--- src/rtl/interconnect_link_fifo_pkg.sv ---
`timescale 1ns/1ps
`default_nettype none
// ============================================================================
//  Module   : interconnect_link_fifo_pkg
//  Purpose  : Shared interconnect header. Holds the tag/word widths used on
//             every inter-router link, the link bundle type, the packed
//             storage entry used by the link FIFO and the default FIFO depth.
//  Contents : TIA_TAG_WIDTH, TIA_WORD_WIDTH, TIA_INTERCONNECT_FIFO_DEPTH,
//             interconnect_link_t, interconnect_entry_t
//  Revision : 1.0  initial release
// ============================================================================
package interconnect_link_fifo_pkg;

    // Width of the tag that travels with each word across a link.
    localparam int TIA_TAG_WIDTH  = 3;

    // Width of the data word carried on a link.
    localparam int TIA_WORD_WIDTH = 32;

    // Default number of entries in each link elastic buffer.
    localparam int TIA_INTERCONNECT_FIFO_DEPTH = 4;

    // One direction of a link as seen between a splitter and a combiner.
    typedef struct packed {
        logic                      valid;
        logic [TIA_TAG_WIDTH-1:0]  tag;
        logic [TIA_WORD_WIDTH-1:0] data;
    } interconnect_link_t;

    // One buffered word: tag and data are stored and moved as a unit so
    // they can never be separated inside the FIFO.
    typedef struct packed {
        logic [TIA_TAG_WIDTH-1:0]  tag;
        logic [TIA_WORD_WIDTH-1:0] data;
    } interconnect_entry_t;

endpackage : interconnect_link_fifo_pkg
`default_nettype wire

--- src/rtl/interconnect_link_fifo.sv ---
`timescale 1ns/1ps
`default_nettype none
// ============================================================================
//  Module   : interconnect_link_fifo
//  Purpose  : First-word-fall-through elastic buffer placed on each
//             inter-router link. Breaks the combinational handshake chain
//             between neighbouring routers and reports quiescence.
//  Ports    : clock         - rising-edge clock
//             reset         - asynchronous, active-low reset
//             enable        - gates both handshakes when low
//             quiescent     - FIFO holds no entries
//             input_valid   - upstream offers a word
//             input_tag     - tag of the offered word
//             input_data    - data of the offered word
//             input_ready   - FIFO accepts the offered word this cycle
//             output_valid  - head entry is available
//             output_tag    - tag of the head entry
//             output_data   - data of the head entry
//             output_ready  - downstream consumes the head entry
//  Revision : 1.0  initial release
// ============================================================================
module interconnect_link_fifo
    import interconnect_link_fifo_pkg::*;
#(
    parameter int DEPTH      = TIA_INTERCONNECT_FIFO_DEPTH,
    parameter int TAG_WIDTH  = TIA_TAG_WIDTH,
    parameter int WORD_WIDTH = TIA_WORD_WIDTH
) (
    input  logic                  clock,
    input  logic                  reset,
    input  logic                  enable,
    output logic                  quiescent,

    input  logic                  input_valid,
    input  logic [TAG_WIDTH-1:0]  input_tag,
    input  logic [WORD_WIDTH-1:0] input_data,
    output logic                  input_ready,

    output logic                  output_valid,
    output logic [TAG_WIDTH-1:0]  output_tag,
    output logic [WORD_WIDTH-1:0] output_data,
    input  logic                  output_ready
);

    // Pointers wrap naturally because DEPTH is a power of two. The count
    // carries one extra bit so that "full" (DEPTH) differs from "empty" (0).
    localparam int                PTR_W      = $clog2(DEPTH);
    localparam int                CNT_W      = PTR_W + 1;
    localparam logic [CNT_W-1:0]  FULL_COUNT = CNT_W'(DEPTH);
    localparam logic [CNT_W-1:0]  CNT_ONE    = CNT_W'(1);
    localparam logic [PTR_W-1:0]  PTR_ONE    = PTR_W'(1);

    // ------------------------------------------------------------------
    // Elaboration-time parameter guards
    // ------------------------------------------------------------------
    // Storage uses the shared entry type, so the port widths must agree
    // with the interconnect header.
    if (TAG_WIDTH != TIA_TAG_WIDTH || WORD_WIDTH != TIA_WORD_WIDTH) begin : g_bad_width
        $error("interconnect_link_fifo: TAG_WIDTH/WORD_WIDTH must match the interconnect header");
    end

    // Natural pointer wrap only works for power-of-two depths.
    if (DEPTH < 2 || (DEPTH & (DEPTH - 1)) != 0) begin : g_bad_depth
        $error("interconnect_link_fifo: DEPTH must be a power of two and at least 2");
    end

    // ------------------------------------------------------------------
    // State
    // ------------------------------------------------------------------
    logic [PTR_W-1:0]    rd_ptr;
    logic [PTR_W-1:0]    wr_ptr;
    logic [CNT_W-1:0]    count;
    interconnect_entry_t storage [DEPTH];

    logic                not_full;
    logic                not_empty;
    logic                push;
    logic                pop;

    // ------------------------------------------------------------------
    // Handshake and status
    // ------------------------------------------------------------------
    assign not_full  = (count != FULL_COUNT);
    assign not_empty = (count != '0);

    // input_ready looks only at registered state and enable, never at
    // output_ready: a full FIFO refuses a push even when it is popping on
    // the same edge. That keeps the downstream ready off the upstream path.
    // The reset term holds ready low for the whole time reset is asserted.
    assign input_ready  = reset & enable & not_full;
    assign output_valid = enable & not_empty;
    assign quiescent    = ~not_empty;

    assign push = input_valid & input_ready;
    assign pop  = output_valid & output_ready;

    // First-word fall-through: the head entry is always presented.
    assign output_tag  = storage[rd_ptr].tag;
    assign output_data = storage[rd_ptr].data;

    // ------------------------------------------------------------------
    // Pointers and occupancy
    // ------------------------------------------------------------------
    always_ff @(posedge clock or negedge reset) begin
        if (!reset) begin
            rd_ptr <= '0;
            wr_ptr <= '0;
            count  <= '0;
        end else begin
            if (push) begin
                wr_ptr <= wr_ptr + PTR_ONE;
            end
            if (pop) begin
                rd_ptr <= rd_ptr + PTR_ONE;
            end
            // Simultaneous push and pop leaves the occupancy unchanged.
            case ({push, pop})
                2'b10:   count <= count + CNT_ONE;
                2'b01:   count <= count - CNT_ONE;
                default: count <= count;
            endcase
        end
    end

    // ------------------------------------------------------------------
    // Storage array (not reset; only entries below count are meaningful)
    // ------------------------------------------------------------------
    always_ff @(posedge clock) begin
        if (push) begin
            storage[wr_ptr] <= '{tag: input_tag, data: input_data};
        end
    end

endmodule : interconnect_link_fifo
`default_nettype wire

--- config.mk ---
export PLATFORM = asap7
export DESIGN_NAME = interconnect_link_fifo
export DESIGN_NICKNAME = d
export VERILOG_FILES = /design/src/rtl/interconnect_link_fifo_pkg.sv /design/src/rtl/interconnect_link_fifo.sv
export SDC_FILE = /design/constraint.sdc
export NUM_CORES = 1
export LEC_CHECK = 0
export BUFFER_PORTS_ARGS = -buffer_cell BUFx2_ASAP7_75t_R
export CORE_ASPECT_RATIO = 0.5
export CORE_MARGIN = 1.5
export CORE_UTILIZATION = 55
export CORNER = TC
export CTS_BUF_LIST = BUFx4_ASAP7_75t_R
export CTS_CLUSTER_SIZE = 30
export DETAILED_ROUTE_END_ITERATION = 12
export PLACE_DENSITY = 0.84
export SLEW_MARGIN = 5
export SYNTH_ARGS = -nofsm -noshare
export SYNTH_HDL_FRONTEND = slang
export SYNTH_SLANG_ARGS = --single-unit
--- constraint.sdc ---
# times in ps, capacitances in fF
create_clock -name clock -period 320 [get_ports clock]
set_input_delay 64 -clock clock [delete_from_list [all_inputs] [get_ports clock]]
set_output_delay 64 -clock clock [all_outputs]
set_load 2 [all_outputs]
==> results by group, run 1 <==
Routing
  • DRT antenna net count: 0
  • Vias/cell: 7.45
  • DRC: 0
  • Vias: between 7000 and 8000
  • Routed wire length: 2090 um
  • DR WL/cell: 2.09 um
  • DRT Pass-1 Iters: 4
  • DRT iter0 DRCs: 218

Placed design
  • Port Buffers: 77
  • DPL Wire Length: around 1300 um
  • Total placed instance area: 107 um^2
  • Routability cong.: 0.552

Worst setup path
  • Critical Path Start Type: flip-flop
  • WS Path Type: flip-flop to output pin
  • Slowest stage delay, CP: 68 ps
  • Worst setup EP type: output pin
  • CP arrival: about 300 ps
  • Crit-path cells: BUFx6f > BUFx12f > NAND2x1 > OA211x2 > AO21x1 > BUFx3
  • CP max FO: 24
  • R2R cell count: 5
  • Required @ worst endpoint: 256 ps
  • Slowest-stage cell, CP: DFFASRHQNx1

Power and ir drop
  • Comb pwr share: 50.6%
  • Switching power: 1040 uW
  • Power density over the cells: 26300 nW/um^2
  • Clk pwr share: 10.8%
  • P_int: 1920 uW
  • Leak: approximately 0.099 uW
  • Switching Fraction: a little over a third
  • Part of the power in registers: 38.6%
  • Max VDD drop: 7.74 mV

STA
  • Tcrit/Tclk final: 114%
  • Hold WS: about 12 ps
  • Layout Skew: 5.99 ps
  • Actual slew at the worst max-slew pin: 113 ps
  • Setup violations, final: 35
  • Minimum clock period: 365 ps
  • Max Slew Vio Count: 0
  • Final Hold Viols: 0
  • Slew headroom: 64.5%
  • RSZ-0062 raised after global routing: true
  • Fmax: 2.74 GHz
  • Setup slack after layout: -44.8 ps

Run status
  • Outcome: finished, violations left
  • Failing checks: setup timing

Logic synthesis
  • Main synth FF type: DFFHQNx1
  • Sequential-to-total area share from yosys stat: 42.3%
  • #FFs+latches synth: between 100 and 150
  • Count leader, synth: INVx1
  • Syn. warnings: 1
  • Synthesized area: approximately 100 um^2
  • Netlist cell types: 26
  • Mean Syn Cell Area: 0.121 um^2
  • Area contributors post-synth: DFFHQNx1 40%, AO21x2 14%, AND3x1 12%
  • Commonest cells in the synthesized netlist: 146 x INVx1, 141 x AND3x1, 140 x DFFHQNx1
  • Ys async rst share: 4.76%
  • Area leader, netlist: DFFHQNx1
  • Post-synth top area share: between 30% and 40%
  • Mapped Cells: about 850

Global routing
  • Vias in the first global route: 6919
  • GRT overflow: 0
  • Global-route wire length before repair: 3340 um
  • Total GRT Usage: 8.90%
  • Largest net degree at the start of global routing: 74

Floorplan
  • Rows: 35
  • Chip Width: 22.3 um
  • Die area: about 280 um^2
  • Core Region: ~180 um^2
  • Die height: approximately 13 um
  • Top Ports: 78
  • Starting density of the core: 56.4%

Layout
  • Layout Area Growth over Synthesis: 9.34%
  • Share of cells above drive strength 1: 36.4%
  • Antenna Cells: 0
  • Final nets: 957
  • Post-route cell area: 112 um^2

Clocking
  • H-tree levels: 4
  • CTS sink count: 147
  • Buffer depth of the longest clock path: 2
  • CTS root buffer: BUFx4
  • Worst-Skew Late Latency: 75 ps
  • CTS tree: done
  • Clock transition at path regs: around 28 ps
  • CTS Buf Count: 17

Flow run
  • Max cap viols: 0

Hold path
  • Hold Path Class: input port to async pin
cells by family (layout without fill, tap and decap cells):
family          Yosys count  count (layout)  synth area share, %
other cells               1               7               0.0426
simple gates            227             227                 19.7
flops                   147             147                 42.3
buf+inv                 214             290                 12.3
compound gates          251             251                 24.5
xor+xnor                  7               7                 1.12
cell type report:
cell class | instances | area [um^2]
Clock buffer | 19 | 1.94
Clock inverter | 12 | 0.860
Fill cell | 944 | 69.8
Inverter | 147 | 6.44
Multi-Input combinational cell | 485 | 46.6
Sequential cell | 147 | 43.5
Tap cell | 70 | 2.04
Tie cell | 7 | 0.306
Timing Repair Buffer | 112 | 10.7
flip-flops by register name (all words and copies together), names as in the netlist:
register	cells
count	3
storage	140
rd_ptr	2
wr_ptr	2
critical path, delay by kind of cell, from the launching register on:
family | cells | cell delay, ps
buffers and inverters | 3 | 76
DFF | 1 | 68
AOI/OAI and AO/OA | 2 | 61
and+or+nand+nor | 1 | 12
layout by cell type, fill, tap and decap left out:
cell type / netlist / final
XNOR2x2: 4 / 4
OA211x2: 39 / 39
NAND3x1: 1 / 1
NAND2x1: 37 / 36
AND3x2: 1 / 1
BUFx4f: 2 / 2
AND3x1: 141 / 141
INVx2: 1 / 5
AO21x1: 71 / 71
XOR2x2: 1 / 1
BUFx2: 35 / 45
BUFx3: 16 / 51
OR3x1: 2 / 2
XNOR2x1: 2 / 2
OR2x2: 1 / 1
INVx1: 146 / 146
BUFx4: 0 / 19
NOR2x1: 37 / 37
BUFx10: 0 / 1
NAND2x2: 5 / 6
TIEHIx1: 1 / 7
INVx4: 0 / 1
DFFASRHQNx1: 7 / 7
AND2x2: 1 / 1
INVx3: 0 / 6
AO21x2: 139 / 139
OR4x1: 1 / 1
OA21x2: 2 / 2
BUFx12f: 0 / 5
INVx5: 0 / 1
DFFHQNx1: 140 / 140
BUFx6f: 14 / 8
per-layer routing:
| metal | vias to the layer above | track usage (%) | routed length [um] |
|---|---|---|---|
| M3 | 499 | 18.0 | 1020 |
| M6 | 0 | 0 | 0 |
| M4 | 83 | 2.22 | 246 |
| M7 | - | 0 | 0 |
| M1 | 2902 | - | - |
| M5 | 0 | 2.32 | 59 |
| M2 | 3958 | 20.7 | 769 |
final timing paths:
path | start | endpoint | slack [ps]
min | reset | rd_ptr[0]$_DFFE_PN0P_ | 12
max | rd_ptr[0]$_DFFE_PN0P_ | output_data[1] | -45
max reg2reg | count[1]$_DFFE_PN0P_ | storage[0][22]$_DFFE_PP_ | 33
min reg2reg | storage[3][3]$_DFFE_PP_ | storage[3][3]$_DFFE_PP_ | 67
min in group clock | input_tag[2] | storage[1][34]$_DFFE_PP_ | 24
max in group asynchronous | reset | wr_ptr[1]$_DFFE_PN0P_ | 287
metrics by stage:
step	worst slack, ps	instances	utilization [%]	power, uW	setup TNS, ps
2_1_floorplan	56.7	853	-	2300	0
5_1_grt	-51.1	999	61.7	3060	-1652
3_3_place_gp	33.6	959	59.0	2540	0
4_1_cts	-41.4	997	61.5	2950	-1295
3_5_place_dp	29.9	959	59.0	2560	0
6_report	-44.8	999	61.7	2960	-1378
power by group through the flow:
stage | clock, uW | sequential [uW] | combinational [uW]
after global placement | 0 | 1170 | 1370
after floorplan | 0 | 1160 | 1150
after global routing | 335 | 1160 | 1570
after detailed placement | 0 | 1170 | 1390
final | 319 | 1140 | 1500
after CTS | 319 | 1140 | 1490
timing repair:
action / CTS / global route
setup endpoints to repair: 35 / 36
hold buffers: 1 / 0
endpoints found under the hold margin: 7 / 0
setup buffers: 4 / 1
resized for setup: 45 / 3
gates cloned: 2 / 1
(Power assumes the default switching activity.)
==> inputs of run 2 (changes only) <==
- SETUP_SLACK_MARGIN: not set -> 15.0
==> results by group, run 2 (synthesis gave the netlist of run 1 again) <==
Worst setup path
  • Bufs and invs on worst path: 3 (unchanged)
  • Crit-path cells: BUFx6f > BUFx12f > NAND2x1 > OA211x2 > AO21x1 > BUFx3
  • Worst setup endpoint: output_data[1]
  • WS Path Type: flip-flop to output pin
  • Top delay family on crit path: buffers and inverters
  • Slowest stage delay, CP: 68 ps (about the same)
  • Required @ worst endpoint: 256 ps (about the same)
  • Critical Path Start Type: flip-flop
  • R2R cell count: 6 (+1)
  • Reg2reg start: count[1]$_DFFE_PN0P_
  • Critical path depth: 6 (unchanged)
  • CP max FO: 24 (unchanged)
  • CP Launch Point: rd_ptr[0]$_DFFE_PN0P_
  • FF-to-FF setup slack: 21 ps (-12 ps)
  • CP arrival: 301 ps (about the same)
  • Reg2reg end: storage[0][22]$_DFFE_PP_
  • Worst setup EP type: output pin
  • Slowest-stage cell, CP: DFFASRHQNx1

Floorplan
  • Core Region: 182 um^2 (unchanged)
  • Top Ports: 78 (unchanged)
  • Rows: 35 (unchanged)
  • Starting density of the core: 56.4% (unchanged)
  • Die height: 12.7 um (unchanged)
  • Die area: 283 um^2 (unchanged)
  • Chip Width: 22.3 um (unchanged)

Layout
  • Layout Area Growth over Synthesis: 9.79%
  • Largest regs: storage: 140 flops, count: 3 flops
  • Max FFs per register: 140 (unchanged)
  • Post-route cell area: 113 um^2 (+0.41%)
  • Antenna Cells: 0 (unchanged)
  • Most common cell after layout, fill and taps aside: INVx1
  • Reg with most FFs: storage
  • Highest-count cells in the layout ignoring fill and taps: 146 x INVx1, 140 x AND3x1, 140 x DFFHQNx1
  • Share of cells above drive strength 1: 36.8% (+0.38 points)
  • Final nets: 961 (+0.42%)

Clocking
  • Worst-Skew Late Latency: 75 ps (about the same)
  • CTS tree: done
  • Clock transition at path regs: 28 ps (about the same)
  • CTS root buffer: BUFx4
  • CTS Buf Count: 17 (unchanged)
  • Buffer depth of the longest clock path: 2 (unchanged)
  • H-tree levels: 4 (unchanged)
  • CTS sink count: 147 (unchanged)

Run status
  • Failing checks: setup timing
  • Outcome: finished, violations left

Routing
  • DR WL/cell: 2.09 um (-0.11%)
  • DRT Pass-1 Iters: 4 (unchanged)
  • Vias: 7447 (+0.067%)
  • DRT iter0 DRCs: 209 (-4.1%)
  • Routed wire length: 2100 um (+0.29%)
  • DRT antenna net count: 0 (unchanged)
  • DRC: 0 (unchanged)
  • Vias/cell: 7.42 (-0.33%)

Placed design
  • Port Buffers: 77 (unchanged)
  • DPL Wire Length: 1290 um (unchanged)
  • Dpl ws: 29.9 ps (unchanged)
  • Routability cong.: 0.552 (unchanged)
  • Total placed instance area: 107 um^2 (unchanged)

Global routing
  • GRT overflow: 0 (unchanged)
  • Vias in the first global route: 6929 (+0.14%)
  • Total GRT Usage: 8.91% (+0.0096 points)
  • Largest net degree at the start of global routing: 74 (unchanged)
  • Global-route wire length before repair: 3340 um (about the same)

STA
  • Setup slack after layout: -44.6 ps (+0.279 ps)
  • Setup violations, final: 35 (unchanged)
  • Final Hold Viols: 0 (unchanged)
  • Layout Skew: 6.28 ps (+0.288 ps)
  • Slew headroom: 64.4% (-0.18 points)
  • Max Slew Vio Count: 0 (unchanged)
  • RSZ-0062 raised after global routing: true
  • Minimum clock period: 365 ps (-0.279 ps)
  • Actual slew at the worst max-slew pin: 114 ps (+0.565 ps)
  • Tcrit/Tclk final: 114% (about the same)
  • Fmax: 2.74 GHz (about the same)

Hold path
  • Hold Path Class: input port to async pin

Power and ir drop
  • Power density over the cells: 26300 nW/um^2 (about the same)
  • Leak: 0.0995 uW (+0.65%)
  • Max VDD drop: 7.72 mV (-0.31%)

Flow run
  • Max cap viols: 0 (unchanged)
[run 2: cell types whose count changed in the layout (fill, tap and decap cells not counted)]
cell / change
AND3x1: -1
AND3x4: +1
BUFx3: +4
[run 2: area by class of cell]
type                       instances  area, um^2
tap                               70        2.04
clock inverter                    12       0.860
timing repair buffer             116        11.0
sequential                       147        43.5
fill                             940        69.4
inverter                         147        6.44
multi-input combinational        485        46.7
tie                                7       0.306
clock buffer                      19        1.94
[run 2: routing by layer]
metal / GRT usage (%) / vias up / routed length, um
M4: 2.22 / 77 / 241
M1: - / 2911 / -
M7: 0 / - / 0
M3: 18.0 / 523 / 1020
M5: 2.32 / 0 / 58
M6: 0 / 0 / 0
M2: 20.7 / 3936 / 773
[run 2: stage by stage]
| step | instances | util [%] | total power [uW] | hold slack (ps) | TNS (ps) |
|---|---|---|---|---|---|
| CTS | 999 | 61.6 | 2960 | 9.75 | -1295 |
| detailed placement | 959 | 59.0 | 2560 | 67.4 | 0 |
| finish | 1003 | 61.9 | 2970 | 11.8 | -1365 |
| global placement | 959 | 59.0 | 2540 | 67.1 | 0 |
| floorplan | 853 | - | 2300 | 42.8 | 0 |
| global route | 1003 | 61.9 | 3070 | 9.00 | -1649 |
[run 2: timing repair]
action / 4_1_cts / 5_1_grt
gates cloned: 2 / 1
pin swaps: 0 / 1
endpoints found under the hold margin: 7 / 0
setup buffers: 6 / 3
resized for setup: 45 / 5
hold buffers: 1 / 0
setup endpoints to repair: 37 / 37
[run 2: worst min path at each step]
stage                                     to  slack (ps)  cells past startpoint
floorplan               count[0]$_DFFE_PN0P_          43                      0
global placement     storage[3][8]$_DFFE_PP_          67                      2
detailed placement  storage[3][31]$_DFFE_PP_          67                      2
CTS                     count[2]$_DFFE_PN0P_          10                      3
global route            count[1]$_DFFE_PN0P_           9                      3
finish                 rd_ptr[0]$_DFFE_PN0P_          12                      3
[run 2: tightest hold or removal path: cells and delay by family]
kind / cells / cell delay (ps)
buffers and inverters: 3 / 56
[run 2: report_power, final]
| group | leakage [uW] | switching [uW] | total [uW] | internal (uW) |
|---|---|---|---|---|
| clock | 0.00316 | 199 | 319 | 120 |
| combinational | 0.0631 | 710 | 1510 | 799 |
| sequential | 0.0333 | 130 | 1140 | 1010 |
==> inputs of run 3 (changes only) <==
- clock period: 320 -> 435 ps (I/O delays scaled with it)
==> results by group, run 3 (synthesis gave the netlist of run 1 again) <==
Global routing
  • Vias in the first global route: 6789 (-2.0%)
  • GRT overflow: 0 (unchanged)
  • Largest net degree at the start of global routing: 91 (+23%)
  • Global-route wire length before repair: 3230 um (-3.2%)
  • Total GRT Usage: 8.63% (-0.28 points)

Power and ir drop
  • Leak: 0.0946 uW (-5.0%)
  • Max VDD drop: 5.19 mV (-33%)
  • Power density over the cells: 19300 nW/um^2 (-27%)

Placed design
  • DPL Wire Length: 1200 um (-7.0%)
  • Routability cong.: 0.535 (-3.2%)
  • Port Buffers: 77 (unchanged)

Routing
  • Vias: 7223 (-3.0%)
  • Wl on M2: 792 um (+2.5%)
  • Routed wl M4: 228 um (-5.4%)
  • Highest Signal Layer: M5
  • Vias/cell: 7.39 (-0.43%)
  • DR WL/cell: 2.11 um (+0.95%)
  • DRT Pass-1 Iters: 4 (unchanged)
  • DRT iter0 DRCs: 163 (-22%)
  • DR WL M3: 967 um (-5.6%)
  • DRT antenna net count: 0 (unchanged)
  • DRC: 0 (unchanged)
  • Routed wire length: 2060 um (-1.7%)

Layout
  • Most common cell after layout, fill and taps aside: INVx1
  • Antenna Cells: 0 (unchanged)
  • Share of cells above drive strength 1: 36.1% (-0.71 points)
  • Layout Area Growth over Synthesis: 7.63%
  • Final nets: 934 (-2.8%)
  • Largest regs: storage: 140 flops, count: 3 flops
  • Max FFs per register: 140 (unchanged)
  • Reg with most FFs: storage
  • Highest-count cells in the layout ignoring fill and taps: 145 x INVx1, 141 x AND3x1, 140 x DFFHQNx1

STA
  • RSZ-0062 raised after global routing: true
  • Slew headroom: 48.5% (-16 points)
  • Final Hold Viols: 0 (unchanged)
  • Fmax: 2.40 GHz
  • Layout Skew: 6.10 ps (-0.174 ps)
  • Actual slew at the worst max-slew pin: 165 ps (+50.7 ps)
  • Minimum clock period: approximately 420 ps
  • Setup TNS: 0 ps (+1365 ps)
  • Setup violations, final: 0 (-100%)
  • Tcrit/Tclk final: 96.0%
  • Max Slew Vio Count: 0 (unchanged)
  • Hold WS: 4.05 ps (-7.78 ps)

Worst setup path
  • Reg2reg start: count[0]$_DFFE_PN0P_
  • CP Launch Point: rd_ptr[0]$_DFFE_PN0P_
  • Slowest-stage cell, CP: DFFASRHQNx1
  • FF-to-FF setup slack: 101 ps (+79 ps)
  • Critical Path Start Type: flip-flop
  • Reg2reg end: storage[0][28]$_DFFE_PP_
  • Required @ worst endpoint: 348 ps (+92 ps)
  • R2R cell count: 4 (-2)
  • WS Path Type: flip-flop to output pin
  • Worst setup EP type: output pin
  • Top delay family on crit path: flip-flops
  • Crit-path cells: BUFx10 > NAND2x1 > OA211x2 > AO21x1 > BUFx2
  • Bufs and invs on worst path: 2 (-1)
  • Slowest stage delay, CP: 85 ps (+16 ps)
  • CP arrival: 331 ps (+30 ps)
  • CP max FO: 52 (+120%)

Floorplan
  • Chip Width: 22.3 um (unchanged)
  • Starting density of the core: 56.4% (unchanged)
  • Die area: 283 um^2 (unchanged)
  • Top Ports: 78 (unchanged)
  • Rows: 35 (unchanged)
  • Core Region: 182 um^2 (unchanged)
  • Die height: 12.7 um (unchanged)

Clocking
  • CTS tree: done
  • CTS root buffer: BUFx4
  • Clock transition at path regs: 28 ps (about the same)
  • Worst-Skew Late Latency: 76 ps (about the same)
  • H-tree levels: 4 (unchanged)
  • CTS sink count: 147 (unchanged)
  • Hold buffer count at cts: 0 (-1)
  • CTS Buf Count: 17 (unchanged)
  • Buffer depth of the longest clock path: 2 (unchanged)

Run status
  • Outcome: finished clean

Hold path
  • Hold Path Class: input port to async pin

Flow run
  • Max cap viols: 0 (unchanged)
## run 3: cell types whose count changed in the layout (fill, tap and decap cells not counted), moves of 3 or more
| cell | previous run | this run |
|---|---|---|
| BUFx3 | 55 | 4 |
| BUFx2 | 45 | 77 |
| NAND2x1 | 36 | 28 |
| NAND2x2 | 6 | 14 |
| BUFx12f | 5 | 0 |
| BUFx6f | 8 | 4 |
| INVx6 | 0 | 3 |
## run 3: through the flow
| stage | cell area, um^2 | worst slack, ps | std cells | power, uW | util [%] |
|---|---|---|---|---|---|
| 2_1_floorplan | 103 | 149 | 853 | 1700 | - |
| 3_3_place_gp | 105 | 70.8 | 941 | 1840 | 57.9 |
| 3_5_place_dp | 105 | 65.2 | 941 | 1860 | 57.9 |
| 4_1_cts | 109 | 18.3 | 973 | 2090 | 59.7 |
| 5_1_grt | 111 | 9.75 | 977 | 2220 | 60.7 |
| 6_report | 111 | 17.5 | 977 | 2140 | 60.7 |
## run 3: metal layers
| metal | track usage (%) | vias up |
|---|---|---|
| M7 | 0 | - |
| M1 | - | 2857 |
| M5 | 2.58 | 0 |
| M2 | 19.9 | 3843 |
| M3 | 17.1 | 446 |
| M4 | 2.53 | 77 |
| M6 | 0 | 0 |
## run 3: worst register-to-register path, stage by stage (launching register included)
cell	delay [ps]
DFFASRHQNx1	90
NAND2x2	22
OA211x2	65
NAND2x2	94
AO21x2	49
## run 3: layout make-up
class | count | area, um^2
well taps | 70 | 2.04
multi-input cells | 485 | 47.2
repair buffers | 89 | 7.83
flip-flops and latches | 147 | 43.5
clock inverters | 15 | 1.55
clock buffers | 17 | 1.74
tie cells | 7 | 0.306
fillers | 938 | 71.6
inverters | 147 | 6.46
## run 3: repair_timing
item | 4_1_cts | 5_1_grt
endpoints found under the setup margin | 29 | 28
pin swaps | 0 | 7
gates resized for setup | 2 | 20
gates cloned | 0 | 2
setup buffers | 0 | 2
## run 3: worst max-delay path by stage
stage	endpoint	slack, ps	cells after the start
after CTS	output_data[9]	18	5
after global placement	storage[0][30]$_DFFE_PP_	71	5
after detailed placement	storage[0][31]$_DFFE_PP_	65	5
final	output_data[17]	18	5
after floorplan	output_data[2]	149	6
after global routing	output_data[7]	10	6
## run 3: power breakdown
group          total (uW)  switching, uW  leakage (uW)  internal, uW
logic                1040            508        0.0577           531
registers             849            106        0.0333           744
clock network         250            162       0.00360          87.9
